## config.mk

```make
export PLATFORM = ihp-sg13g2
export DESIGN_NAME = univ_shift_reg
export DESIGN_NICKNAME = d
export VERILOG_FILES = /design/src/rtl/univ_shift_reg.sv
export SDC_FILE = /design/constraint.sdc
export NUM_CORES = 1
export LEC_CHECK = 0
export BUFFER_PORTS_ARGS = -buffer_cell sg13g2_buf_4
export CAP_MARGIN = 10
export CORE_AREA = 18 18 81 84
export CTS_CLUSTER_DIAMETER = 40
export DETAILED_ROUTE_END_ITERATION = 10
export DIE_AREA = 0 0 99 102
export GPL_TIMING_DRIVEN = 1
export MAX_ROUTING_LAYER = Metal4
export REMOVE_ABC_BUFFERS = 1
export SETUP_SLACK_MARGIN = 0.1
export SLEW_MARGIN = 25
export SYNTH_ARGS = -nofsm -noshare
export SYNTH_HDL_FRONTEND = slang
export SYNTH_SLANG_ARGS = --single-unit
export TNS_END_PERCENT = 100
```

## constraint.sdc

```tcl
create_clock -name clk -period 0.9 [get_ports clk]
set_input_delay 0.135 -clock clk [delete_from_list [all_inputs] [get_ports clk]]
set_output_delay 0.135 -clock clk [all_outputs]
set_load 0.02 [all_outputs]
```

## src/rtl/univ_shift_reg.sv

```systemverilog
// univ_shift_reg
//   Universal WIDTH-bit shift register used as a SIPO/PISO engine between
//   serial links and parallel datapaths. Supports hold, logical shift
//   right/left, rotate right/left, arithmetic shift right, parallel load and
//   synchronous clear. A frame counter tracks shift/rotate operations and
//   emits a one-cycle frame_done pulse when FRAME_LEN of them have completed.
//
// Ports
//   clk        : clock, rising edge
//   rst_n      : asynchronous active-low reset
//   en         : operation enable; 0 holds register and counter
//   mode       : operation select (HOLD/SHR/SHL/ROR/ROL/ASR/LOAD/CLR)
//   ser_in_r   : bit inserted at MSB on logical shift right
//   ser_in_l   : bit inserted at LSB on logical shift left
//   load_data  : parallel load value
//   data_out   : registered register contents
//   ser_out_r  : data_out[0]
//   ser_out_l  : data_out[WIDTH-1]
//   shift_cnt  : shifts performed in the current frame (0..FRAME_LEN-1)
//   frame_done : registered one-cycle pulse marking frame completion
module univ_shift_reg #(
   parameter  int WIDTH     = 8,
   parameter  int FRAME_LEN = 8,
   localparam int CNT_W     = $clog2(FRAME_LEN + 1)
) (
   input  logic             clk,
   input  logic             rst_n,
   input  logic             en,
   input  logic [2:0]       mode,
   input  logic             ser_in_r,
   input  logic             ser_in_l,
   input  logic [WIDTH-1:0] load_data,
   output logic [WIDTH-1:0] data_out,
   output logic             ser_out_r,
   output logic             ser_out_l,
   output logic [CNT_W-1:0] shift_cnt,
   output logic             frame_done
);

   typedef enum logic [2:0] {
      OP_HOLD = 3'b000,
      OP_SHR  = 3'b001,
      OP_SHL  = 3'b010,
      OP_ROR  = 3'b011,
      OP_ROL  = 3'b100,
      OP_ASR  = 3'b101,
      OP_LOAD = 3'b110,
      OP_CLR  = 3'b111
   } op_e;

   localparam logic [CNT_W-1:0] CNT_LAST = CNT_W'(FRAME_LEN - 1);

   op_e              op;
   logic [WIDTH-1:0] data_nxt;
   logic             is_shift;
   logic             cnt_clear;

   assign op = op_e'(mode);

   // Next register value and operation classification.
   always_comb begin
      data_nxt  = data_out;
      is_shift  = 1'b0;
      cnt_clear = 1'b0;
      unique case (op)
         OP_HOLD: data_nxt = data_out;
         OP_SHR: begin
            data_nxt = {ser_in_r, data_out[WIDTH-1:1]};
            is_shift = 1'b1;
         end
         OP_SHL: begin
            data_nxt = {data_out[WIDTH-2:0], ser_in_l};
            is_shift = 1'b1;
         end
         OP_ROR: begin
            data_nxt = {data_out[0], data_out[WIDTH-1:1]};
            is_shift = 1'b1;
         end
         OP_ROL: begin
            data_nxt = {data_out[WIDTH-2:0], data_out[WIDTH-1]};
            is_shift = 1'b1;
         end
         OP_ASR: begin
            data_nxt = {data_out[WIDTH-1], data_out[WIDTH-1:1]};
            is_shift = 1'b1;
         end
         OP_LOAD: begin
            data_nxt  = load_data;
            cnt_clear = 1'b1;
         end
         OP_CLR: begin
            data_nxt  = '0;
            cnt_clear = 1'b1;
         end
         default: data_nxt = data_out;
      endcase
   end

   always_ff @(posedge clk or negedge rst_n) begin
      if (!rst_n) begin
         data_out   <= '0;
         shift_cnt  <= '0;
         frame_done <= 1'b0;
      end else if (en) begin
         data_out <= data_nxt;
         if (is_shift) begin
            // Wrap on the FRAME_LEN-th shift and flag it in the same edge.
            if (shift_cnt == CNT_LAST) begin
               shift_cnt  <= '0;
               frame_done <= 1'b1;
            end else begin
               shift_cnt  <= shift_cnt + 1'b1;
               frame_done <= 1'b0;
            end
         end else begin
            // LOAD/CLR abandon the partial frame; HOLD keeps the count.
            if (cnt_clear) begin
               shift_cnt <= '0;
            end
            frame_done <= 1'b0;
         end
      end else begin
         frame_done <= 1'b0;
      end
   end

   assign ser_out_r = data_out[0];
   assign ser_out_l = data_out[WIDTH-1];

endmodule

```

==> results.sh, run 1 <==
export IMPL_status="finished clean"
export IMPL_p_int_uw=1246
export IMPL_rows=17
export IMPL_worst_clock_skew_ns=0.009090
export IMPL_synth_compound_gate_area_share_pct=25.01
export IMPL_well_tap_count=0
export IMPL_gp_congestion=0.6392
export IMPL_synthCells=97
export IMPL_die_y_um=102
export IMPL_critical_path_buf_inv_count=0
export IMPL_routed_wl_um=3557
export IMPL_fin_crit_sh_pct=82.00
export IMPL_synthMuxAreaShare_pct=3.610
export IMPL_yosysUniqueCellTypes=29
export IMPL_root_buffer="buf_2"
export IMPL_cts_setup_buffers=0
export IMPL_syn_avg_cell_area_sq_um=16.07
export IMPL_ant_nets=0
export IMPL_layout_area_overhead_vs_synth_pct=28.17
export IMPL_ys_seq_area_share_pct=40.87
export IMPL_crit_family="flip-flops"
export IMPL_crit_slowest_cell="dfrbpq_1"
export IMPL_synthTopCellsByCount="13 x a22oi_1, 13 x dfrbpq_1, 9 x inv_1, 9 x o21ai_1"
export IMPL_p_sw_uw=455.0
export IMPL_synth_xor_area_share_pct=1.863
export IMPL_r2r_cells=4
export IMPL_dr_pass1_iters=6
export IMPL_post_synth_top_area_cell="dfrbpq_1"
export IMPL_fin_crit_ns=0.7380
export IMPL_p_per_area_nw_per_um2=851.6
export IMPL_rr_startpoint="data_out[0]"
export IMPL_h_tree_depth=1
export IMPL_crit_type="flop to flop"
export IMPL_cp_arrival_ns=0.80
export IMPL_crit_path_start="data_out[0]"
export IMPL_vias=821
export IMPL_dp_hpwl_um=2827
export IMPL_cts_tree="built"
export IMPL_drv_fanout=0
export IMPL_worst_path_max_fanout=5
export IMPL_min_path_cells=2
export IMPL_yosys_area_top_type_share_pct=40.87
export IMPL_synthTopCellsByArea="dfrbpq_1 41%, a22oi_1 9.1%, a221oi_1 5.6%, o21ai_1 5.2%, a21oi_1 3.5%"
export IMPL_overflow=0
export IMPL_end_kind="flop"
export IMPL_final_area_sq_um=1998
export IMPL_syn_area_sq_um=1559
export IMPL_grt_pass1_wl_um=5788
export IMPL_setup_violations=0
export IMPL_cts_made_buffers=3
export IMPL_clockBufferDepth=2
export IMPL_ctsHoldBuffers=0
export IMPL_fp_dieArea_sq_um=10100
export IMPL_grt_max_degree=9
export IMPL_clk_pin_slew_ns=0.08
export IMPL_crit_path_frequent_cell="a21oi_1"
export IMPL_clk_latency_ns=0.18
export IMPL_relSlewSlack_pct=93.66
export IMPL_worst_setup_path_start_kind="flop"
export IMPL_synth_comb_area_leader="compound AO/OA/AOI/OAI gates"
export IMPL_max_stage_delay_ns=0.26
export IMPL_worst_ir_drop_vdd_uv=2753
export IMPL_diodes=0
export IMPL_vias_per_cell=6.173
export IMPL_drive_gt1_share_pct=33.83
export IMPL_start_util_pct=38.87
export IMPL_crit_required_ns=0.97
export IMPL_tightest_slew_ns=0.1589
export IMPL_cts_sinks=13
export IMPL_r2r_slack_ns=0.16
export IMPL_clockPowerShare_pct=11.5
export IMPL_finalMaxSlewViolations=0
export IMPL_cap_violations=0
export IMPL_yosysWarnings=1
export IMPL_gr_usage_all_layers_pct=7.113
export IMPL_die_w_um=99
export IMPL_drc_errors=0
export IMPL_hold_class="primary input to flop"
export IMPL_ys_seq_elements=13
export IMPL_wire_per_inst_um=26.74
export IMPL_drt_initial_drc_count=84
export IMPL_synth_simple_area_share_pct=17.70
export IMPL_nets=150
export IMPL_synth_top_flop_cell="dfrbpq_1"
export IMPL_fp_coreArea_sq_um=4010
export IMPL_hp_start="en"
export IMPL_ios=31
export IMPL_reg2reg_to="data_out[7]"
export IMPL_place_area_sq_um=1965
export IMPL_numPortBuffers=30
export IMPL_p_seq_share_pct=59.0
export IMPL_grt_pass1_vias=856
export IMPL_tns_ns=0
export IMPL_fmaxAchievable_mhz=1355
export IMPL_path_cells="nor2b_1, mux2_2, a21oi_1, a21oi_1"
export IMPL_finalHoldViolCount=0
export IMPL_comb_power_share_pct=29.5
export IMPL_cts_resized=0
export IMPL_rsz0062_at_grt="no"
export IMPL_antenna_found_initial=0
export IMPL_p_leak_uw=0.1389
export IMPL_netSwitchingFraction_pct=26.75
export IMPL_holdPathEnd="shift_cnt[1]"
-- final cells by class --
| type | instances | area [sq um] |
|---|---|---|
| clock buffers | 3 | 27.22 |
| clock inverters | 1 | 5.443 |
| fillers | 243 | 2012 |
| inverters | 9 | 48.99 |
| multi-input cells | 69 | 751.2 |
| flip-flops and latches | 13 | 636.9 |
| repair buffers | 38 | 528.0 |
-- stage by stage --
step	power [uW]	cells	hold slack [ns]	utilization, %	setup slack [ns]
final	1701	133	0.1183	49.82	0.1620
after global routing	1795	133	0.1056	49.82	0.1121
after CTS	1722	133	0.1113	49.82	0.1660
after detailed placement	1527	129	0.2705	49.00	0.01466
after global placement	1521	129	0.2824	49.00	0.04790
after floorplan	1233	91	0.2073	-	0.1363
-- power by group through the flow --
| stage | Clock [uW] | Combinational, uW | Sequential [uW] |
|---|---|---|---|
| after CTS | 209 | 506 | 1010 |
| after global placement | 0 | 499 | 1020 |
| after floorplan | 0 | 163 | 1070 |
| final | 196 | 501 | 1000 |
| after global routing | 227 | 546 | 1020 |
| after detailed placement | 0 | 503 | 1020 |
-- worst max path at each step --
stage	end	cells after the start	slack [ns]
after detailed placement	shift_cnt[0]	6	0.01
final	data_out[7]	4	0.16
after global routing	data_out[7]	4	0.11
after global placement	data_out[6]	6	0.05
after CTS	data_out[7]	4	0.17
after floorplan	data_out[7]	4	0.14
-- layout by cell type (no fill, tap or decap) --
master | synthesis | final
buf_4 | 1 | 30
a22oi_1 | 13 | 13
dfrbpq_1 | 13 | 13
inv_1 | 9 | 10
o21ai_1 | 9 | 9
a221oi_1 | 6 | 6
a21oi_1 | 6 | 6
nor2b_1 | 5 | 5
buf_1 | 2 | 5
nand3_1 | 4 | 4
nand2_1 | 4 | 4
buf_2 | 0 | 4
or3_2 | 2 | 2
nand2_2 | 2 | 2
and2_1 | 2 | 2
nor2_2 | 2 | 2
a21o_1 | 2 | 2
mux2_1 | 2 | 2
buf_8 | 2 | 2
nor4_1 | 1 | 1
xnor2_1 | 1 | 1
or2_2 | 1 | 1
xor2_1 | 1 | 1
nor3_1 | 1 | 1
nor2b_2 | 1 | 1
or2_1 | 1 | 1
mux2_2 | 1 | 1
nor2_1 | 1 | 1
or4_1 | 1 | 1
-- per-layer routing --
metal   global-route usage [%]  up-vias  wire, um
Metal1                       -      439         -
Metal2                   13.59      365      1887
Metal3                   7.618       17      1581
Metal4                       0        0        88
Metal5                       -        -         0
-- logic make-up (layout without fill, tap and decap cells) --
logic type             after synthesis  count (layout)
buffers and inverters               15              51
XOR/XNOR                             2               2
AND/OR/NAND/NOR                     28              28
multiplexers                         3               3
flip-flops                          13              13
AO/OA/AOI/OAI                       36              36
-- state kept, by name, summed over array words and instances, names as in the netlist --
| name | count |
|---|---|
| shift_cnt | 4 |
| data_out | 8 |
| frame_done | 1 |
No activity file was read; power rests on OpenSTA's default activity.
==> run 2: changes to the inputs <==
--- a/config.mk
+++ b/config.mk
@@ -5,6 +5,7 @@
 export SDC_FILE = /design/constraint.sdc
 export NUM_CORES = 1
 export LEC_CHECK = 0
+export ABC_AREA = 1
 export BUFFER_PORTS_ARGS = -buffer_cell sg13g2_buf_4
 export CAP_MARGIN = 10
 export CORE_AREA = 18 18 81 84
==> constraint.sdc (replaced) <==
create_clock -name clk -period 0.8 [get_ports clk]
set_input_delay 0.12 -clock clk [delete_from_list [all_inputs] [get_ports clk]]
set_output_delay 0.12 -clock clk [all_outputs]
set_load 0.02 [all_outputs]
==> results.sh, run 2 <==
export IMPL_crit_type="flop to primary output"
export IMPL_post_synth_top_area_cell="dfrbpq_1"
export IMPL_fin_crit_sh_pct=82.60
export IMPL_grt_pass1_vias=860
export IMPL_clk_latency_ns=0.17
export IMPL_relSlewSlack_pct=93.18
export IMPL_cap_violations=0
export IMPL_tns_ns=0
export IMPL_final_cell_mix="28 x buf_4, 22 x nor2_1, 19 x nand3_1"
export IMPL_worst_ir_drop_vdd_uv=4993
export IMPL_fmaxAchievable_mhz=1513
export IMPL_root_buffer="buf_2"
export IMPL_ctsHoldBuffers=0
export IMPL_gp_congestion=0.6145
export IMPL_largest_register="data_out"
export IMPL_start_util_pct=36.79
export IMPL_worst_path_max_fanout=4
export IMPL_drc_errors=0
export IMPL_r2r_slack_ns=0.16
export IMPL_ant_nets=0
export IMPL_yosysUniqueCellTypes=17
export IMPL_cts_sinks=13
export IMPL_yosysWarnings=1
export IMPL_status="finished clean"
export IMPL_fin_util_pct=50.36
export IMPL_clk_pin_slew_ns=0.08
export IMPL_vias_per_cell=5.243
export IMPL_p_leak_uw=0.1351
export IMPL_well_tap_count=0
export IMPL_layout_area_overhead_vs_synth_pct=36.90
export IMPL_critical_path_buf_inv_count=1
export IMPL_syn_area_sq_um=1475
export IMPL_wl_metal3_um=1284
export IMPL_end_kind="primary output"
export IMPL_vias=797
export IMPL_rr_startpoint="data_out[7]"
export IMPL_routed_wl_um=3279
export IMPL_die_w_um=99
export IMPL_grt_max_degree=9
export IMPL_synthCells=112
export IMPL_overflow=0
export IMPL_p_per_area_nw_per_um2=930.4
export IMPL_drv_fanout=0
export IMPL_r2r_cells=4
export IMPL_die_y_um=102
export IMPL_cp_arrival_ns=0.54
export IMPL_fp_coreArea_sq_um=4010
export IMPL_synth_top_flop_cell="dfrbpq_1"
export IMPL_syn_avg_cell_area_sq_um=13.17
export IMPL_max_stage_delay_ns=0.24
export IMPL_crit_slowest_cell="dfrbpq_1"
export IMPL_finalMaxSlewViolations=0
export IMPL_nets=169
export IMPL_fp_dieArea_sq_um=10100
export IMPL_antenna_found_initial=0
export IMPL_layout_commonest_cell="buf_4"
export IMPL_rsz0062_at_grt="yes"
export IMPL_largest_register_ff_count=8
export IMPL_diodes=0
export IMPL_ios=31
export IMPL_hold_class="primary input to async pin"
export IMPL_reg2reg_to="data_out[0]"
export IMPL_worst_setup_path_start_kind="flop"
export IMPL_drt_initial_drc_count=83
export IMPL_wire_per_inst_um=21.57
export IMPL_gr_usage_all_layers_pct=6.566
export IMPL_fin_crit_ns=0.6608
export IMPL_crit_required_ns=0.68
export IMPL_final_area_sq_um=2019
export IMPL_h_tree_depth=1
export IMPL_cts_made_buffers=3
export IMPL_place_area_sq_um=1931
export IMPL_ys_seq_elements=13
export IMPL_finalHoldViolCount=0
export IMPL_finalPower_uw=1879
export IMPL_clockBufferDepth=2
export IMPL_path_cells="buf_4"
export IMPL_crit_family="flip-flops"
export IMPL_synth_most_common_cell="nor2_1"
export IMPL_setup_violations=0
export IMPL_cts_tree="built"
export IMPL_metal2Wirelength_um=1964
export IMPL_fin_cells=152
export IMPL_rows=17
export IMPL_largest_registers="data_out x8, shift_cnt x4, frame_done x1"
export IMPL_yosys_area_top_type_share_pct=43.17
export IMPL_ys_seq_area_share_pct=43.17
export IMPL_grt_pass1_wl_um=5270
export IMPL_worst_clock_skew_ns=0.004105
export IMPL_tightest_slew_ns=0.1711
export IMPL_synthTopCellsByArea="dfrbpq_1 43%, nand3_1 12%, nor2_1 11%, nand2_1 8.4%, nor2b_1 7.4%"
export IMPL_drive_gt1_share_pct=32.89
export IMPL_dr_pass1_iters=4
export IMPL_dp_hpwl_um=2697
export IMPL_placed_cells=146
export IMPL_numPortBuffers=30
export IMPL_synthTopCellsByCount="22 x nor2_1, 19 x nand3_1, 17 x nand2_1"
export IMPL_metal4_length_um=30
[run 2: routing by layer]
| layer | part of all wire (%) | global-route usage [%] | vias to the layer above |
|---|---|---|---|
| Metal1 | - | - | 448 |
| Metal2 | 60 | 12.79 | 341 |
| Metal3 | 39 | 6.838 | 8 |
| Metal4 | 0.91 | 0 | 0 |
| Metal5 | 0 | - | - |
[run 2: how the worst max path moves through the flow]
stage | cells past startpoint | from | endpoint
after floorplan | 6 | data_out[0] | data_out[7]
after global placement | 7 | mode[2] | data_out[2]
after detailed placement | 8 | mode[0] | data_out[3]
after CTS | 1 | shift_cnt[0] | shift_cnt[0]
after global routing | 6 | data_out[0] | data_out[7]
final | 1 | data_out[4] | data_out[4]
[run 2: kinds of logic (layout without fill, tap and decap cells)]
kind of cell    count (synthesis)  in the layout  share of synthesized area, %
flops                          13             13                         43.17
buf+inv                        14             54                         8.118
simple gates                   79             79                         44.65
compound gates                  6              6                         4.059
[run 2: cell type report]
| cell class | instances | area [sq um] |
|---|---|---|
| Multi-Input combinational cell | 85 | 718.5 |
| Clock buffer | 3 | 27.22 |
| Clock inverter | 1 | 5.443 |
| Sequential cell | 13 | 644.1 |
| Inverter | 9 | 52.62 |
| Fill cell | 255 | 1990 |
| Timing Repair Buffer | 41 | 571.5 |
[run 2: what timing repair did]
action	in CTS	in global routing
setup buffers	0	2
endpoints found under the setup margin	3	11
pin swaps	0	1
resized for setup	1	5
[run 2: power by group]
| part | switching [uW] | internal [uW] |
|---|---|---|
| Clock | 139 | 79.6 |
| Combinational | 248 | 306 |
| Sequential | 79.4 | 1030 |
[run 2: through the flow]
stage	hold slack, ns	setup slack (ns)
floorplan	0.2170	0.08522
global placement	0.2783	0.01329
detailed placement	0.2842	0.01184
CTS	0.1504	0.1015
global route	0.1423	0.08905
finish	0.1536	0.1392
